==> config.mk <==
export PLATFORM = asap7
export DESIGN_NAME = tx_console_rx_flat
export DESIGN_NICKNAME = d
export VERILOG_FILES = /design/src/rtl/tx_console_rx_pkg.sv /design/src/rtl/tx_console_rx_if.sv /design/src/rtl/tx_console_rx_char_fifo.sv /design/src/rtl/tx_console_rx.sv /design/src/flat_wrapper.sv
export SDC_FILE = /design/constraint.sdc
export NUM_CORES = 1
export LEC_CHECK = 0
export BUFFER_PORTS_ARGS = -buffer_cell BUFx2_ASAP7_75t_R
export CAP_MARGIN = 20
export CORE_UTILIZATION = 40
export CORNER = BC
export CTS_BUF_LIST = BUFx16f_ASAP7_75t_R
export DETAILED_ROUTE_END_ITERATION = 10
export GPL_TIMING_DRIVEN = 0
export SETUP_SLACK_MARGIN = 30.0
export SLEW_MARGIN = 30
export SYNTH_ARGS = -nofsm -noshare
export SYNTH_HDL_FRONTEND = slang
export SYNTH_SLANG_ARGS = --single-unit
export TNS_END_PERCENT = 30
==> constraint.sdc <==
# times in ps, capacitances in fF
create_clock -name clk -period 230 [get_ports clk]
set_input_delay 34.5 -clock clk [delete_from_list [all_inputs] [get_ports clk]]
set_output_delay 34.5 -clock clk [all_outputs]
set_load 2 [all_outputs]
==> src/rtl/tx_console_rx_pkg.sv <==
// Shared console framing symbols and receiver state encoding.
package InstructionStruct;

    localparam logic [6:0] IDLE_SYM  = 7'h7F;
    localparam logic [6:0] START_SYM = 7'h00;

    typedef enum logic [1:0] {
        SYNC,
        IDLE,
        ARMED,
        DATA
    } console_rx_state_t;

endpackage

==> src/rtl/tx_console_rx_if.sv <==
// Character stream handshake: producer presents {last, data} under valid, consumer answers with ready.
interface tx_console_rx_if #(
    parameter int CWIDTH = 7
);
    logic [CWIDTH-1:0] char_data;
    logic              char_last;
    logic              char_valid;
    logic              char_ready;

    modport master (output char_data, output char_last, output char_valid, input char_ready);
    modport slave  (input char_data, input char_last, input char_valid, output char_ready);
endinterface

==> src/rtl/tx_console_rx_char_fifo.sv <==
// Synchronous FIFO for {last, char} entries. A push into a full buffer is
// accepted only when a pop frees the head slot in the same cycle.
module char_fifo #(
    parameter int WIDTH = 8,
    parameter int DEPTH = 16
) (
    input  logic             clk,
    input  logic             reset,
    input  logic             push,
    input  logic [WIDTH-1:0] din,
    input  logic             pop,
    output logic [WIDTH-1:0] dout,
    output logic             full,
    output logic             empty
);
    localparam int AW = $clog2(DEPTH);

    logic [DEPTH-1:0][WIDTH-1:0] mem;
    logic [AW-1:0]               rd_ptr;
    logic [AW-1:0]               wr_ptr;
    logic [AW:0]                 count;
    logic                        do_push;
    logic                        do_pop;

    assign full    = (count == (AW+1)'(DEPTH));
    assign empty   = (count == '0);
    assign do_pop  = pop & ~empty;
    assign do_push = push & (~full | do_pop);
    // Head is masked while empty so the output reads zero out of reset.
    assign dout    = empty ? '0 : mem[rd_ptr];

    // Storage write; when full with a pop, wr_ptr == rd_ptr and the slot being freed is reused.
    always_ff @(posedge clk) begin
        if (do_push) mem[wr_ptr] <= din;
    end

    // Pointer and occupancy bookkeeping.
    always_ff @(posedge clk or posedge reset) begin
        if (reset) begin
            rd_ptr <= '0;
            wr_ptr <= '0;
            count  <= '0;
        end else begin
            if (do_push) wr_ptr <= wr_ptr + 1'b1;
            if (do_pop)  rd_ptr <= rd_ptr + 1'b1;
            case ({do_push, do_pop})
                2'b10:   count <= count + 1'b1;
                2'b01:   count <= count - 1'b1;
                default: count <= count;
            endcase
        end
    end
endmodule

==> src/rtl/tx_console_rx.sv <==
// Console stream receiver: frames the CPU's tx symbols into messages and
// buffers characters with an end-of-message flag for a valid/ready consumer.
module tx_console_rx
    import InstructionStruct::*;
#(
    parameter int FIFO_DEPTH = 16,
    parameter int CWIDTH     = 7
) (
    input  logic              clk,
    input  logic              reset,
    input  logic [CWIDTH-1:0] rx,
    tx_console_rx_if.master   chr,
    output logic [15:0]       msg_count,
    output logic              overflow,
    output logic              frame_err,
    input  logic              clr_err,
    output logic              busy
);
    console_rx_state_t state, state_nx;

    logic [CWIDTH-1:0] staged;
    logic              stage_ld;
    logic              push_req;
    logic              push_last;
    logic              frame_set;
    logic              fifo_pop;
    logic              fifo_full;
    logic              fifo_empty;
    logic              drop;
    logic [CWIDTH:0]   fifo_dout;

    assign fifo_pop       = chr.char_valid & chr.char_ready;
    assign drop           = push_req & fifo_full & ~fifo_pop;
    assign chr.char_valid = ~fifo_empty;
    assign chr.char_last  = fifo_dout[CWIDTH];
    assign chr.char_data  = fifo_dout[CWIDTH-1:0];
    assign busy           = (state == ARMED) || (state == DATA);

    char_fifo #(
        .WIDTH (CWIDTH + 1),
        .DEPTH (FIFO_DEPTH)
    ) u_fifo (
        .clk   (clk),
        .reset (reset),
        .push  (push_req),
        .din   ({push_last, staged}),
        .pop   (fifo_pop),
        .dout  (fifo_dout),
        .full  (fifo_full),
        .empty (fifo_empty)
    );

    // Framing state register.
    always_ff @(posedge clk or posedge reset) begin
        if (reset) state <= SYNC;
        else       state <= state_nx;
    end

    // Framing decode: the staged character is pushed once the following symbol reveals whether it ends the message.
    always_comb begin
        state_nx  = state;
        push_req  = 1'b0;
        push_last = 1'b0;
        stage_ld  = 1'b0;
        frame_set = 1'b0;
        case (state)
            SYNC: begin
                if (rx == IDLE_SYM) state_nx = IDLE;
            end
            IDLE: begin
                if (rx == START_SYM) state_nx = ARMED;
            end
            ARMED: begin
                if (rx == IDLE_SYM) begin
                    state_nx = IDLE;
                end else if (rx != START_SYM) begin
                    stage_ld = 1'b1;
                    state_nx = DATA;
                end
            end
            DATA: begin
                push_req = 1'b1;
                if (rx == IDLE_SYM) begin
                    push_last = 1'b1;
                    state_nx  = IDLE;
                end else if (rx == START_SYM) begin
                    push_last = 1'b1;
                    frame_set = 1'b1;
                    state_nx  = ARMED;
                end else begin
                    stage_ld = 1'b1;
                end
            end
            default: state_nx = SYNC;
        endcase
    end

    // One-entry staging register holding the character whose "last" status is not yet known.
    always_ff @(posedge clk or posedge reset) begin
        if (reset)         staged <= '0;
        else if (stage_ld) staged <= rx;
    end

    // Message counter and sticky error flags; a new error outranks a same-cycle clear.
    always_ff @(posedge clk or posedge reset) begin
        if (reset) begin
            msg_count <= '0;
            overflow  <= 1'b0;
            frame_err <= 1'b0;
        end else begin
            if (push_req && push_last) msg_count <= msg_count + 16'd1;
            overflow  <= (overflow  & ~clr_err) | drop;
            frame_err <= (frame_err & ~clr_err) | frame_set;
        end
    end
endmodule

==> src/flat_wrapper.sv <==
// flat-port wrapper written by rule: the top's interface ports become plain ports
module tx_console_rx_flat import InstructionStruct::*;
#(
    parameter int FIFO_DEPTH = 16,
    parameter int CWIDTH     = 7
)
  (clk, reset, rx, msg_count, overflow, frame_err, clr_err, busy, chr_char_data, chr_char_last, chr_char_valid, chr_char_ready);
  tx_console_rx_if #(.CWIDTH(CWIDTH)) chr_i ();
  input  logic clk;
  input  logic reset;
  input  logic [CWIDTH-1:0] rx;
  output logic [15:0] msg_count;
  output logic overflow;
  output logic frame_err;
  input  logic clr_err;
  output logic busy;
  output wire logic [$bits(chr_i.char_data)-1:0] chr_char_data;
  output wire logic [$bits(chr_i.char_last)-1:0] chr_char_last;
  output wire logic [$bits(chr_i.char_valid)-1:0] chr_char_valid;
  input wire logic [$bits(chr_i.char_ready)-1:0] chr_char_ready;
  assign chr_char_data = chr_i.char_data;
  assign chr_char_last = chr_i.char_last;
  assign chr_char_valid = chr_i.char_valid;
  assign chr_i.char_ready = chr_char_ready;
  tx_console_rx #(.FIFO_DEPTH(FIFO_DEPTH), .CWIDTH(CWIDTH)) u_core (.clk(clk), .reset(reset), .rx(rx), .chr(chr_i), .msg_count(msg_count), .overflow(overflow), .frame_err(frame_err), .clr_err(clr_err), .busy(busy));
endmodule
==> key figures, run 1 <==
Run status
  • Status: finished with violations
  • Failing checks: setup timing

Setup path
  • Critical Path AT: 249 ps
  • Reg2Reg Depth: 9
  • Worst Setup End Kind: primary output
  • Crit path max fanout: 7
  • CP startpoint: u_core.u_fifo.rd_ptr[1]
  • WP data required: 196 ps
  • FF-to-FF setup slack: -12 ps
  • FF-to-FF End: u_core.u_fifo.count[3]
  • Crit start category: register
  • Worst r2r src: u_core.u_fifo.count[2]
  • Critical setup path kind: register to primary output

GRT
  • Gr usage total: 9.294%
  • Largest net degree at the start of global routing: 41
  • Vias in the first global route: 7,285
  • First-pass GRT wire length: 4.151 mm
  • Remaining Overflow, GRT: 0

Clocking
  • H-tree levels: 4
  • Total CTS buffers: 17
  • Clk sinks: 168
  • Clock Pin Slew Worst Setup and Hold Paths: 11 ps
  • Clock latency on the worst-skew pair: 51 ps
  • TritonCTS clock tree: built
  • Clock Root Buffer: BUFx16f
  • Clock buffer depth: 2

Floorplanning
  • Row Count: 63
  • # IOs: 39
  • Die X: 19.30 microns
  • Die Y-Extent: 19.30 microns
  • Core ar.: 293.0 sq um
  • Initial Utilization: 40.86%
  • Die area: 372.5 sq um

Route
  • DRC: 0
  • Routed Wire Length: 2.861 mm
  • DR vias/cell: 6.989
  • M2 WL: 1.170 mm
  • Wire length on M3: 1.413 mm
  • Initial DRT Pass Iterations: 4
  • Routed wl M4: 222 microns
  • Via count: 8,533
  • Routed len/inst: 2.343 microns
  • DRT iter0 DRCs: 262
  • Routed Antenna Nets: 0

Timing
  • Max_slew headroom: 55.95%
  • Tmin final: 283.3 ps
  • Final Cycle Share: 123.2%
  • Unrepaired setup endpoints after global routing: yes
  • Max-slew violation count: 0
  • Worst hold slack: 2.527 ps
  • Clk_skew: 8.382 ps
  • Final Hold Viols: 0
  • Setup violators final: 12
  • F_max: 3530 MHz
  • Setup WS post-layout: -53.32 ps
  • Setup_tns: -428.4 ps
  • Least-Margin Pin Slew: 141.0 ps

Cells and area
  • Most frequent cells in the layout: DFFHQNx1, NAND2x1, INVx1
  • Final Non-Filler Cells: 1,221
  • # diodes: 0
  • Share of cells above drive strength 1: 43.93%
  • # nets final: 1,095
  • Commonest non-fill, non-tap cell in the layout: DFFHQNx1
  • Post-route cell area: 150.3 sq um
  • Area grow syn2layout: 25.54%

Hold path
  • WHS Path Cells: 3
  • Min-Delay Path Class: primary input to register
  • Hold endpoint: u_core.overflow
  • Min-Delay Startpoint: clr_err

Power and ir drop
  • Sw Share: 36.10%
  • Internal power: 3.062 mW
  • Power share of the combinational group: 45.1%
  • Clock share of power: 27.3%
  • Switching Power: 1.730 mW
  • Power per Cell Area: 31,880 mW/mm^2
  • Sequential power share: 27.6%
  • Pleak: 109.8 nW
  • Maximum vdd drop: 13,090 uV

Placement
  • Placed cell areas: 128.7 sq um
  • Buffers on Ports: 38
  • Setup WS pre-CTS: -26.35 ps
  • Post-DP HPWL: 1.918 mm
  • Final weighted congestion in routability-driven placement: 0.6379
  • DP Cell Count: 1,116

Synth
  • Seq/Total Area, Yosys: 43.84%
  • Mapped Area: 119.7 sq um
  • Synth area leader: DFFHQNx1
  • Mapped Avg Cell Area: 0.1311 sq um
  • Synth Instances: 913
  • Synth top area share: 31.17%
  • Yosys warns: 1
  • Synthesis-stage register bit count: 168
  • Synth area leaders: DFFHQNx1, DFFASRHQNx1, NAND2x1
  • Distinct cell type count after synthesis: 30

Flow run
  • Max cap viols: 0
## power groups by stage
| stage | logic (mW) | clock network (mW) | registers, mW |
|---|---|---|---|
| floorplan | 1.45 | 0 | 1.36 |
| global placement | 1.82 | 0 | 1.37 |
| detailed placement | 1.81 | 0 | 1.37 |
| CTS | 2.05 | 1.31 | 1.32 |
| global route | 2.23 | 1.35 | 1.33 |
| finish | 2.16 | 1.31 | 1.32 |
## through the flow
| stage | total power [mW] | utilization, % |
|---|---|---|
| final | 4.792 | 51.30 |
| after global placement | 3.186 | 43.93 |
| after floorplan | 2.809 | - |
| after CTS | 4.689 | 49.28 |
| after global routing | 4.907 | 51.30 |
| after detailed placement | 3.182 | 43.93 |
## worst max-delay path by stage
stage | to | cells past startpoint
4_1_cts | chr_char_data[6] | 8
3_5_place_dp | u_core.u_fifo.count[3] | 9
6_report | chr_char_data[3] | 8
2_1_floorplan | u_core.u_fifo.count[3] | 9
3_3_place_gp | u_core.u_fifo.count[3] | 9
5_1_grt | chr_char_data[6] | 8
## cell usage after synthesis, drive strengths merged
library cell	count
DFFHQN	128
NOR2	26
OR3	36
OA211	56
OR2	6
OA21	82
INV	95
DFFASRHQN	40
AND3	17
OR5	5
AND5	2
AND2	61
AOI21	52
BUF	69
NAND2	141
AND4	8
TIEHI	1
FA	2
AO32	3
AO21	44
XOR2	1
XNOR2	21
OR4	9
OAI22	2
OAI21	6
## sequential cells by signal, summed over array words and instances (netlist names)
register / flops
u_core.u_fifo.mem: 128
u_core.msg_count: 16
u_core.staged: 7
u_core.u_fifo.count: 5
u_core.u_fifo.rd_ptr: 4
u_core.u_fifo.wr_ptr: 4
u_core.state: 2
u_core.frame_err: 1
u_core.overflow: 1
## cell type report
| type | count | area [sq um] |
|---|---|---|
| buffer | 69 | 9.054 |
| clock buffer | 18 | 5.774 |
| clock inverter | 14 | 1.852 |
| fill | 1508 | 142.7 |
| inverter | 95 | 4.184 |
| multi-input combinational | 580 | 60.57 |
| sequential | 168 | 52.49 |
| tap | 126 | 3.674 |
| tie | 40 | 1.750 |
| timing repair buffer | 111 | 10.96 |
## critical path: stages (launching register included)
cell         delay [ps]
DFFASRHQNx1          49
BUFx3                21
BUFx6f               17
BUFx6f               16
OA211x2              22
OR3x1                23
AND3x1               17
AO21x1               17
BUFx3                14
## cell families (layout without fill, tap and decap cells)
| logic type | Yosys count | in the layout | share of synthesized area, % |
|---|---|---|---|
| AO/OA/AOI/OAI | 245 | 245 | 21.86 |
| flip-flops | 168 | 168 | 43.84 |
| XOR/XNOR | 22 | 22 | 2.983 |
| AND/OR/NAND/NOR | 311 | 311 | 23.25 |
| buffers and inverters | 164 | 307 | 7.696 |
| other | 1 | 40 | 0.03653 |
| adder cells (fa/ha/maj) | 2 | 2 | 0.3410 |
## repair_timing
item,4_1_cts,5_1_grt
endpoints found under the hold margin,8,1
pin swaps,57,31
cloned,8,5
setup buffers,22,30
resized for setup,140,46
endpoints found under the setup margin,153,152
hold buffers,7,1
## routing by layer
metal | up-vias | GRT usage, % | part of all wire [%]
M2 | 4735 | 22.18 | 41
M6 | 0 | 0 | 0
M1 | 3290 | - | -
M3 | 462 | 18.66 | 49
M5 | 0 | 1.913 | 1.9
M4 | 46 | 2.554 | 7.8
M7 | - | 0 | 0
(Power assumes the default switching activity.)
==> inputs of run 2 (changes only) <==
clock period = 320 ps   (was 230 ps; I/O delays follow)
==> key figures, run 2 (synthesized netlist as in run 1, its figures left out) <==
Run status
  • Status: completed

Floorplanning
  • Core ar.: 293.0 sq um
  • Die area: 372.5 sq um
  • # IOs: 39
  • Row Count: 63
  • Die Y-Extent: 19.30 microns
  • Initial Utilization: 40.86%
  • Die X: 19.30 microns

Placement
  • Final weighted congestion in routability-driven placement: 0.5744
  • Buffers on Ports: 38
  • Setup WS pre-CTS: 43.76 ps
  • Post-DP HPWL: 1.906 mm

Route
  • DR vias/cell: 7.029
  • Routed Wire Length: 2.707 mm
  • DRT iter0 DRCs: 197
  • DRC: 0
  • Routed len/inst: 2.344 microns
  • Via count: 8,118
  • Routed Antenna Nets: 0
  • Initial DRT Pass Iterations: 4

Cells and area
  • Max reg flops: 128
  • Share of cells above drive strength 1: 36.73%
  • Area grow syn2layout: 15.05%
  • # diodes: 0
  • # nets final: 1,030
  • Fillers: 1,474
  • Largest Register: u_core.u_fifo.mem
  • Most frequent cells in the layout: NAND2x1, DFFHQNx1, INVx1
  • Biggest regs: u_core.u_fifo.mem (128), u_core.msg_count (16), u_core.staged (7)
  • Commonest non-fill, non-tap cell in the layout: NAND2x1

Power and ir drop
  • Pwr Total: 3.339 mW
  • Maximum vdd drop: 9740 uV
  • Power per Cell Area: 24,240 mW/mm^2
  • Pleak: 92.70 nW

Clocking
  • Clock Pin Slew Worst Setup and Hold Paths: 10 ps
  • TritonCTS clock tree: built
  • H-tree levels: 4
  • Clk sinks: 168
  • CTS Hold Bufs: 0
  • Clock buffer depth: 2
  • Clock Root Buffer: BUFx16f
  • Clock latency on the worst-skew pair: 47 ps
  • Total CTS buffers: 17

GRT
  • First-pass GRT wire length: 4.072 mm
  • Vias in the first global route: 7,107
  • Largest net degree at the start of global routing: 41
  • Gr usage total: 9.061%
  • Remaining Overflow, GRT: 0

Timing
  • Setup_tns: 0 ps
  • Final Hold Viols: 0
  • Max-slew violation count: 0
  • Setup WS post-layout: 28.09 ps
  • Tmin final: 291.9 ps
  • Clk_skew: 4.352 ps
  • F_max: 3426 MHz
  • Unrepaired setup endpoints after global routing: yes
  • Least-Margin Pin Slew: 139.4 ps
  • Max_slew headroom: 56.45%
  • Setup violators final: 0
  • Final Cycle Share: 91.22%

Setup path
  • Critical Path AT: 244 ps
  • Crit path largest cell delay: 48 ps
  • CP max-delay cell: DFFASRHQNx1
  • Worst Setup End Kind: primary output
  • Crit start category: register
  • Crit path max fanout: 10
  • Critical setup path kind: register to primary output
  • Crit-path cells: BUFx3 > BUFx6f > BUFx6f > OA211x2 > AO21x1 > OA21x2 > AO21x1 > BUFx3
  • WP data required: 272 ps

Flow run
  • Max cap viols: 0

Hold path
  • Min-Delay Path Class: primary input to register
[run 2: changes by cell type in the layout (fill, tap and decap cells not counted), sizes merged]
cell     before  now
INV         107  106
CKINVDC       2    1
BUF         198  134
[run 2: power breakdown]
group	switching, mW	internal (mW)	total, mW
Clock	0.374	0.565	0.939
Combinational	0.758	0.686	1.44
Sequential	0.0512	0.904	0.956
Total	1.18	2.16	3.34
[run 2: final cells by class]
class	count	area, sq um	share of cell area (%)
Buffer	69	6.386	4.636
Clock buffer	19	6.094	4.424
Clock inverter	12	1.312	0.9526
Inverter	95	4.184	3.038
Multi-Input combinational cell	580	58.06	42.15
Sequential cell	168	52.49	38.10
Tap cell	126	3.674	2.667
Tie cell	40	1.750	1.270
Timing Repair Buffer	46	3.805	2.762
[run 2: metal layers]
| layer | wire length (microns) | vias up | GRT usage [%] |
|---|---|---|---|
| M4 | 199 | 38 | 2.415 |
| M3 | 1277 | 356 | 17.44 |
| M6 | 0 | 0 | 0 |
| M2 | 1191 | 4564 | 22.72 |
| M5 | 39 | 0 | 1.747 |
| M7 | 0 | - | 0 |
| M1 | - | 3160 | - |
[run 2: per-stage QoR]
stage,instance area (sq um),hold slack (ps),cells,util [%]
global placement,127.9,34.96,1116,43.64
global route,137.8,6.233,1155,47.01
detailed placement,127.9,35.21,1116,43.65
CTS,137.7,3.312,1155,46.98
floorplan,121.4,34.08,952,-
finish,137.8,8.666,1155,47.01
[run 2: critical path: cells and delay by family (launching register included)]
| kind | cells | cell delay (ps) |
|---|---|---|
| DFF | 1 | 48 |
| buffers and inverters | 4 | 66 |
| AOI/OAI and AO/OA | 4 | 79 |
[run 2: worst paths after layout]
kind	cells after the start	startpoint	slack, ps	endpoint
hold / removal	2	clr_err	9	u_core.overflow
max in group asynchronous	2	reset	258	u_core.u_fifo.wr_ptr[3]
setup reg to reg	9	u_core.u_fifo.count[2]	46	u_core.u_fifo.count[3]
min in group asynchronous	2	reset	28	u_core.msg_count[13]
setup / recovery	8	u_core.u_fifo.rd_ptr[1]	28	chr_char_data[6]
hold reg to reg	1	u_core.u_fifo.mem[95]	36	u_core.u_fifo.mem[95]
[run 2: repair_timing]
item                                    in CTS  in global routing
pin swaps                                    1                  1
cloned                                       3                  0
gates resized for setup                     50                  4
endpoints found under the setup margin       8                  8
setup buffers                                5                  0
==> inputs of run 3 (changes only) <==
ABC_CLOCK_PERIOD_IN_PS = 320   (was unset)
CORE_UTILIZATION = 50   (was 40)
PLACE_DENSITY = 0.69   (was unset)
==> key figures, run 3 (synthesized netlist as in run 1, its figures left out) <==
Cells and area
  • Max reg flops: 128
  • Post-route cell area: 137.8 sq um
  • Post-Route Utilization: 57.96%
  • Most frequent cells in the layout: NAND2x1, DFFHQNx1, INVx1
  • Biggest regs: u_core.u_fifo.mem (128), u_core.msg_count (16), u_core.staged (7)
  • Largest Register: u_core.u_fifo.mem
  • Share of cells above drive strength 1: 37.16%
  • # nets final: 1,037
  • Area grow syn2layout: 15.05%
  • # diodes: 0
  • Commonest non-fill, non-tap cell in the layout: NAND2x1

Route
  • DR vias/cell: 7.223
  • DRC: 0
  • M2 WL: 1.047 mm
  • Initial DRT Pass Iterations: 4
  • Routed Wire Length: 2.612 mm
  • DRT iter0 DRCs: 126
  • Routed Antenna Nets: 0
  • Via count: 8,306
  • Routed len/inst: 2.271 microns
  • Routed wl M4: 258 microns
  • Wire length on M3: 1.282 mm

Timing
  • Tmin final: 290.1 ps
  • Setup violators final: 0
  • Least-Margin Pin Slew: 130.5 ps
  • Max-slew violation count: 0
  • Worst hold slack: 6.940 ps
  • Setup WS post-layout: 29.86 ps
  • Setup_tns: 0 ps
  • F_max: 3447 MHz
  • Max_slew headroom: 59.23%
  • Unrepaired setup endpoints after global routing: yes
  • Final Cycle Share: 90.67%
  • Clk_skew: 6.953 ps
  • Final Hold Viols: 0

Floorplanning
  • # IOs: 39
  • Initial Utilization: 50.37%
  • Die X: 17.47 microns
  • Die Y-Extent: 17.47 microns
  • Core ar.: 237.7 sq um
  • Die area: 305.3 sq um
  • Row Count: 57

Run status
  • Status: completed

Setup path
  • FF-to-FF End: u_core.u_fifo.count[3]
  • Critical Path AT: 242 ps
  • CP max-delay cell: DFFASRHQNx1
  • Crit-path cells: BUFx3 > BUFx6f > BUFx3 > NAND2x1 > OA211x2 > OR3x1 > OA21x2 > AO21x1 > BUFx2
  • Crit path largest cell delay: 45 ps
  • Crit start category: register
  • FF-to-FF setup slack: 39 ps
  • Reg2Reg Depth: 9
  • Worst r2r src: u_core.u_fifo.count[2]
  • WP data required: 272 ps
  • Critical setup path kind: register to primary output
  • Worst Setup End Kind: primary output
  • Crit path max fanout: 8
  • Cell mode on critical path: BUFx3

Clocking
  • Clock Root Buffer: BUFx16f
  • H-tree levels: 4
  • CTS Hold Bufs: 0
  • Clock latency on the worst-skew pair: 50 ps
  • Clk sinks: 168
  • Total CTS buffers: 17
  • Clock Pin Slew Worst Setup and Hold Paths: 10 ps
  • Clock buffer depth: 2
  • TritonCTS clock tree: built

Flow run
  • Max cap viols: 0

Power and ir drop
  • Pleak: 93.16 nW
  • Power per Cell Area: 24,300 mW/mm^2
  • Maximum vdd drop: 11,950 uV

GRT
  • First-pass GRT wire length: 3.971 mm
  • Remaining Overflow, GRT: 0
  • Vias in the first global route: 7,257
  • Largest net degree at the start of global routing: 41
  • Gr usage total: 10.52%

Placement
  • Placed cell areas: 127.5 sq um
  • Final weighted congestion in routability-driven placement: 0.5766
  • Buffers on Ports: 38
  • Setup WS pre-CTS: 38.54 ps
  • Post-DP HPWL: 1.840 mm

Hold path
  • Hold endpoint: u_core.overflow
  • WHS Path Cells: 2
  • Min-Delay Startpoint: clr_err
  • Min-Delay Path Class: primary input to register
run 3: power breakdown:
group,leakage (nW),internal [mW],switching (mW),total (mW)
clock network,7.11,0.586,0.360,0.946
registers,22.9,0.905,0.0511,0.956
logic,63.1,0.694,0.752,1.45
run 3: what timing repair did:
item | 4_1_cts | 5_1_grt
cloned | 3 | 0
gates resized for setup | 38 | 14
setup buffers | 3 | 9
pin swaps | 0 | 1
endpoints found under the setup margin | 8 | 9
run 3: final cells by class:
class / instances / area [sq um]
Timing Repair Buffer: 53 / 4.272
Clock buffer: 20 / 6.415
Tap cell: 114 / 3.324
Buffer: 69 / 6.415
Clock inverter: 11 / 0.8456
Sequential cell: 168 / 52.49
Inverter: 95 / 4.184
Tie cell: 40 / 1.750
Fill cell: 1253 / 99.93
Multi-Input combinational cell: 580 / 58.06
run 3: critical path: cells and delay by family (launching register included):
kind	cells	cell delay [ps]
buf+inv	4	70
flops	1	45
simple gates	2	26
compound gates	3	54
run 3: per-layer routing:
layer / share of wire, % / track usage (%)
M6: 0 / 0
M5: 0.84 / 1.440
M4: 9.9 / 3.039
M3: 49 / 20.98
M7: 0 / 0
M2: 40 / 25.90
run 3: per-stage QoR:
step	std cells	total power, mW
6_report	1150	3.348
5_1_grt	1150	3.428
4_1_cts	1141	3.291
3_5_place_dp	1104	2.271
3_3_place_gp	1104	2.264
2_1_floorplan	952	2.015
run 3: how the worst max path moves through the flow:
| stage | to | start | slack [ps] |
|---|---|---|---|
| after floorplan | u_core.u_fifo.count[3] | u_core.u_fifo.count[3] | 53 |
| after global placement | u_core.u_fifo.count[3] | u_core.u_fifo.count[3] | 44 |
| after detailed placement | u_core.u_fifo.count[3] | u_core.u_fifo.count[3] | 39 |
| after CTS | chr_char_data[4] | u_core.u_fifo.rd_ptr[1] | 28 |
| after global routing | chr_char_last | u_core.u_fifo.rd_ptr[1] | 24 |
| final | chr_char_data[0] | u_core.u_fifo.rd_ptr[1] | 30 |
